### config.mk
export PLATFORM = asap7
export DESIGN_NAME = norm_shift_enc
export DESIGN_NICKNAME = d
export VERILOG_FILES = /design/src/rtl/fp_add_pkg.sv /design/src/rtl/norm_shift_enc.sv
export SDC_FILE = /design/constraint.sdc
export NUM_CORES = 1
export LEC_CHECK = 0
export ABC_AREA = 1
export BUFFER_PORTS_ARGS = -buffer_cell BUFx2_ASAP7_75t_R
export CAP_MARGIN = 15
export CORE_MARGIN = 3
export CORE_UTILIZATION = 58
export CORNER = BC
export DETAILED_ROUTE_END_ITERATION = 7
export PLACE_DENSITY = 0.9
export SLEW_MARGIN = 20
export SYNTH_ARGS = -nofsm -noshare
export SYNTH_HDL_FRONTEND = slang
export SYNTH_SLANG_ARGS = --single-unit
### constraint.sdc
# times in ps, capacitances in fF
create_clock -name clk -period 230 [get_ports clk]
set_input_delay 11.5 -clock clk [delete_from_list [all_inputs] [get_ports clk]]
set_output_delay 11.5 -clock clk [all_outputs]
set_load 2 [all_outputs]
### src/rtl/fp_add_pkg.sv
// Constants shared across the FP adder datapath: shift-code values, mantissa
// width and the control FSM encoding used by the normalizer and adder control.
package fp_add_pkg;

  localparam int unsigned MANT_W = 24;

  localparam logic [8:0] VAL2_ZERO = 9'h0ff;
  localparam logic [8:0] VAL2_NORM = 9'h000;
  localparam logic [8:0] VAL2_INC1 = 9'h001;
  localparam int unsigned VAL2_DEC_BIT = 8;

  localparam logic [1:0] ST_IDLE  = 2'd0;
  localparam logic [1:0] ST_SHIFT = 2'd1;
  localparam logic [1:0] ST_DONE  = 2'd2;

endpackage

### src/rtl/norm_shift_enc.sv
// Normalizes the raw mantissa sum one left-shift per clock and emits the
// shift code consumed by the exponent-adjust stage.
module norm_shift_enc #(
  parameter int unsigned MANT_W = fp_add_pkg::MANT_W,
  parameter int unsigned CNT_W  = 8
) (
  input  logic              clk,
  input  logic              rst,
  input  logic              in_valid,
  output logic              in_ready,
  input  logic [MANT_W:0]   mant_in,
  output logic              out_valid,
  input  logic              out_ready,
  output logic [MANT_W-1:0] mant_out,
  output logic [CNT_W:0]    val2,
  output logic              lost_bit
);
  import fp_add_pkg::*;

  localparam int unsigned VW = CNT_W + 1;

  // The all-ones count is reserved for the zero code, so a real shift must stay below it.
  if ((MANT_W - 1 >= (2 ** CNT_W) - 1) || (VAL2_DEC_BIT != CNT_W)) begin : g_bad_params
    $error("norm_shift_enc: CNT_W too small for MANT_W or code width mismatch");
  end

  logic [1:0]        state_q, state_d;
  logic [MANT_W-1:0] work_q, work_d;
  logic [CNT_W-1:0]  cnt_q, cnt_d;
  logic [MANT_W-1:0] mant_q, mant_d;
  logic [CNT_W:0]    val2_q, val2_d;
  logic              lost_q, lost_d;

  logic [MANT_W-1:0] shifted;
  logic [CNT_W-1:0]  cnt_inc;

  always_comb begin
    state_d = state_q;
    work_d  = work_q;
    cnt_d   = cnt_q;
    mant_d  = mant_q;
    val2_d  = val2_q;
    lost_d  = lost_q;
    shifted = {work_q[MANT_W-2:0], 1'b0};
    cnt_inc = cnt_q + 1'b1;

    case (state_q)
      ST_IDLE: begin
        if (in_valid) begin
          work_d = mant_in[MANT_W-1:0];
          cnt_d  = '0;
          if (mant_in == '0) begin
            state_d = ST_DONE;
            mant_d  = '0;
            val2_d  = VW'(VAL2_ZERO);
            lost_d  = 1'b0;
          end else if (mant_in[MANT_W]) begin
            state_d = ST_DONE;
            mant_d  = mant_in[MANT_W:1];
            val2_d  = VW'(VAL2_INC1);
            lost_d  = mant_in[0];
          end else if (mant_in[MANT_W-1]) begin
            state_d = ST_DONE;
            mant_d  = mant_in[MANT_W-1:0];
            val2_d  = VW'(VAL2_NORM);
            lost_d  = 1'b0;
          end else begin
            state_d = ST_SHIFT;
          end
        end
      end

      ST_SHIFT: begin
        work_d = shifted;
        cnt_d  = cnt_inc;
        // Outputs are only loaded once normalized, so no partial result is visible.
        if (shifted[MANT_W-1]) begin
          state_d = ST_DONE;
          mant_d  = shifted;
          val2_d  = {1'b1, cnt_inc};
          lost_d  = 1'b0;
        end
      end

      ST_DONE: begin
        if (out_ready) begin
          state_d = ST_IDLE;
        end
      end

      default: begin
        state_d = ST_IDLE;
      end
    endcase
  end

  always_ff @(posedge clk or posedge rst) begin
    if (rst) begin
      state_q <= ST_IDLE;
      work_q  <= '0;
      cnt_q   <= '0;
      mant_q  <= '0;
      val2_q  <= '0;
      lost_q  <= 1'b0;
    end else begin
      state_q <= state_d;
      work_q  <= work_d;
      cnt_q   <= cnt_d;
      mant_q  <= mant_d;
      val2_q  <= val2_d;
      lost_q  <= lost_d;
    end
  end

  assign in_ready  = (state_q == ST_IDLE);
  assign out_valid = (state_q == ST_DONE);
  assign mant_out  = mant_q;
  assign val2      = val2_q;
  assign lost_bit  = lost_q;

endmodule

==> run_results.csv <==
group,metric,value,unit
status,status,"finished, final reports clean",
power,peakVddDrop,14.0,mV
logic_synthesis,syn_avg_cell_area,0.129,sq um
setup_path,r2r_cells,6,
setup_path,endpoint,"mant_out[16]",
sta,setup_ws,1.92,ps
cts,numCtsBuffers,9,
floorplanning,core-area,97.6,sq um
setup_path,cp.required,264,ps
logic_synthesis,yosysWarningCount,1,
floorplanning,die_area,259,sq um
sta,tightest_slew,119,ps
power,power_leakage,33.2,nW
global_route,gr-total-overflow,0,
setup_path,arrival,262,ps
place,place_hpwl,906,um
sta,rsz0062_at_grt,"false",
global_route,grt_pass1_vias,4056,
route,wl_per_cell,1.78,um
logic_synthesis,syn-instance-count,457,
floorplanning,ios,65,
sta,relSlewSlack,0.627,
run,drv_cap,0,
setup_path,ff2ff_setup_slack,2,ps
setup_path,crit_start,"state_q[1]",
sta,post-route-period-util,0.992,
final_layout,utilization,0.732,
cts,cts_sinks,67,
cts,htree_levels,3,
sta,drv_slew,0,
route,vias,4300,
final_layout,syn_to_final_growth,21.2,%
place,place_congestion,0.559,
floorplanning,fp.dieH,16.1,um
logic_synthesis,netlist-cell-type-count,24,
cts,clock-root-buffer,"BUFx2",
sta,tns,0,ps
sta,hold_viol,0,
logic_synthesis,synth_seq_cells,67,
sta,fin_skew,4.34,ps
sta,finalSetupViolations,0,
cts,clockBufferDepth,2,
floorplanning,start_util,0.604,
cts,clock_latency,47,ps
sta,fmax,4.38,GHz
route,wl,1220,um
sta,holdWs,2.08,ps
cts,cts_tree,"done",
worst_hold_path,hp-class,"primary input to flip-flop",
setup_path,cp-end-kind,"flip-flop",
cts,clk_pin_slew,27,ps
global_route,grt_pass1_wl,1970,um
cts,postCtsHoldBufs,28,
global_route,grt_max_degree,79,
route,drc,0,
route,vias_per_cell,6.24,
logic_synthesis,yosysSeqAreaShare,0.430,
power,fin_total_pwr,2.39,mW
place,place_ws,17.6,ps
route,drtPass1Iterations,4,
setup_path,crit_path_start_kind,"flip-flop",
route,ant_nets,0,
floorplanning,die_width,16.1,um
route,drt_iter0_drc,129,
global_route,grt_use_total,0.0569,
final_layout,drive_gt1_frac,0.276,
power,p_per_area,33500,nW/um^2
cts,cts_resized,0,
setup_path,path_class,"flip-flop to flip-flop",
cts,cts_setup_buffers,0,
place,portBuffers,64,
setup_path,cp_max_fo,78,
final_layout,diodes,0,
floorplanning,rows,36,
sta,fin_crit,228,ps
logic_synthesis,syn_area,59.0,sq um
setup_path,r2r_end,"mant_out[16]",
final_layout,nets,641,
setup_path,reg2reg_from,"state_q[1]",
[critical path, cell delays in order, from the launching register on]
cell and delay (ps):
DFFASRHQNx1 63, NAND2x2 20, BUFx6f 38, OA21x2 27
AO21x1 16, NOR2x1 11, AOI21x1 12
[registers in the layout (all words and copies together), names as in the netlist]
name	cells
lost_bit	1
mant_out	24
state_q	2
cnt_q	8
work_q	23
val2	9
[report_power, final]
group	switching [mW]	internal, mW	total [mW]	leakage (nW)
Combinational	0.719	0.544	1.26	24.4
Clock	0.172	0.133	0.305	1.20
Sequential	0.148	0.677	0.826	7.65
Total	1.04	1.35	2.39	33.2
[kinds of logic (layout without fill, tap and decap cells)]
kind of cell | count (synthesis) | after routing | synth area share
AOI/OAI and AO/OA | 149 | 149 | 0.251
buffers and inverters | 83 | 177 | 0.0764
other | 1 | 67 | 0.000741
DFF | 67 | 67 | 0.430
and+or+nand+nor | 157 | 157 | 0.241
[layout by cell type, fill, tap and decap left out, types with 17 or more instances in the layout]
cell type,n
AO21x1,79
AOI21x1,26
BUFx2,101
DFFASRHQNx1,67
INVx1,56
NAND2x1,27
NOR2x1,92
OA21x2,22
OAI21x1,18
OR2x2,17
TIEHIx1,67
[final cells by class]
cell class,instances,area [sq um]
timing repair buffer,101,7.73
multi-input combinational,306,29.1
clock inverter,4,0.365
sequential,67,25.4
tap,72,2.10
inverter,60,2.68
clock buffer,12,1.24
tie,67,2.93
fill,493,26.1
[synthesized netlist by cell type]
library cell	number	area, sq um
OAI22x1	1	0.146
AND3x1	7	0.612
BUFx6f	1	0.146
NAND2x1	27	2.36
OA22x2	1	0.146
NOR3x1	2	0.321
BUFx2	18	1.31
BUFx4f	1	0.117
AO21x1	79	6.91
AO22x1	1	0.131
OR2x2	17	1.49
NAND2x2	1	0.146
TIEHIx1	1	0.0437
OA211x2	1	0.117
DFFASRHQNx1	67	25.4
NAND3x1	4	0.642
OAI21x1	18	2.10
NOR2x1	92	8.05
AOI21x1	26	3.03
AND2x2	7	0.612
BUFx3	3	0.262
INVx1	57	2.49
INVx2	3	0.175
OA21x2	22	2.25
[worst min path at each step]
stage,startpoint,endpoint,cells after the start
after floorplan,out_ready,state_q[1],3
after global placement,out_ready,state_q[1],4
after detailed placement,out_ready,state_q[1],4
after CTS,mant_in[24],state_q[0],5
after global routing,mant_in[24],state_q[0],5
final,mant_in[24],state_q[0],5
[per-stage QoR]
stage | instance area, sq um | std cells
after detailed placement | 67.9 | 645
after floorplan | 61.9 | 523
after CTS | 71.5 | 689
after global placement | 67.9 | 645
final | 71.5 | 689
after global routing | 71.5 | 689
[layer usage]
layer / vias up / track usage / wire [um]
M3: 284 / 0.107 / 567
M7: - / 0 / 0
M2: 2267 / 0.124 / 433
M4: 50 / 0.0223 / 150
M5: 0 / 0.0244 / 72
M1: 1699 / - / -
M6: 0 / 0 / 0
No activity file was read; power rests on OpenSTA's default activity.
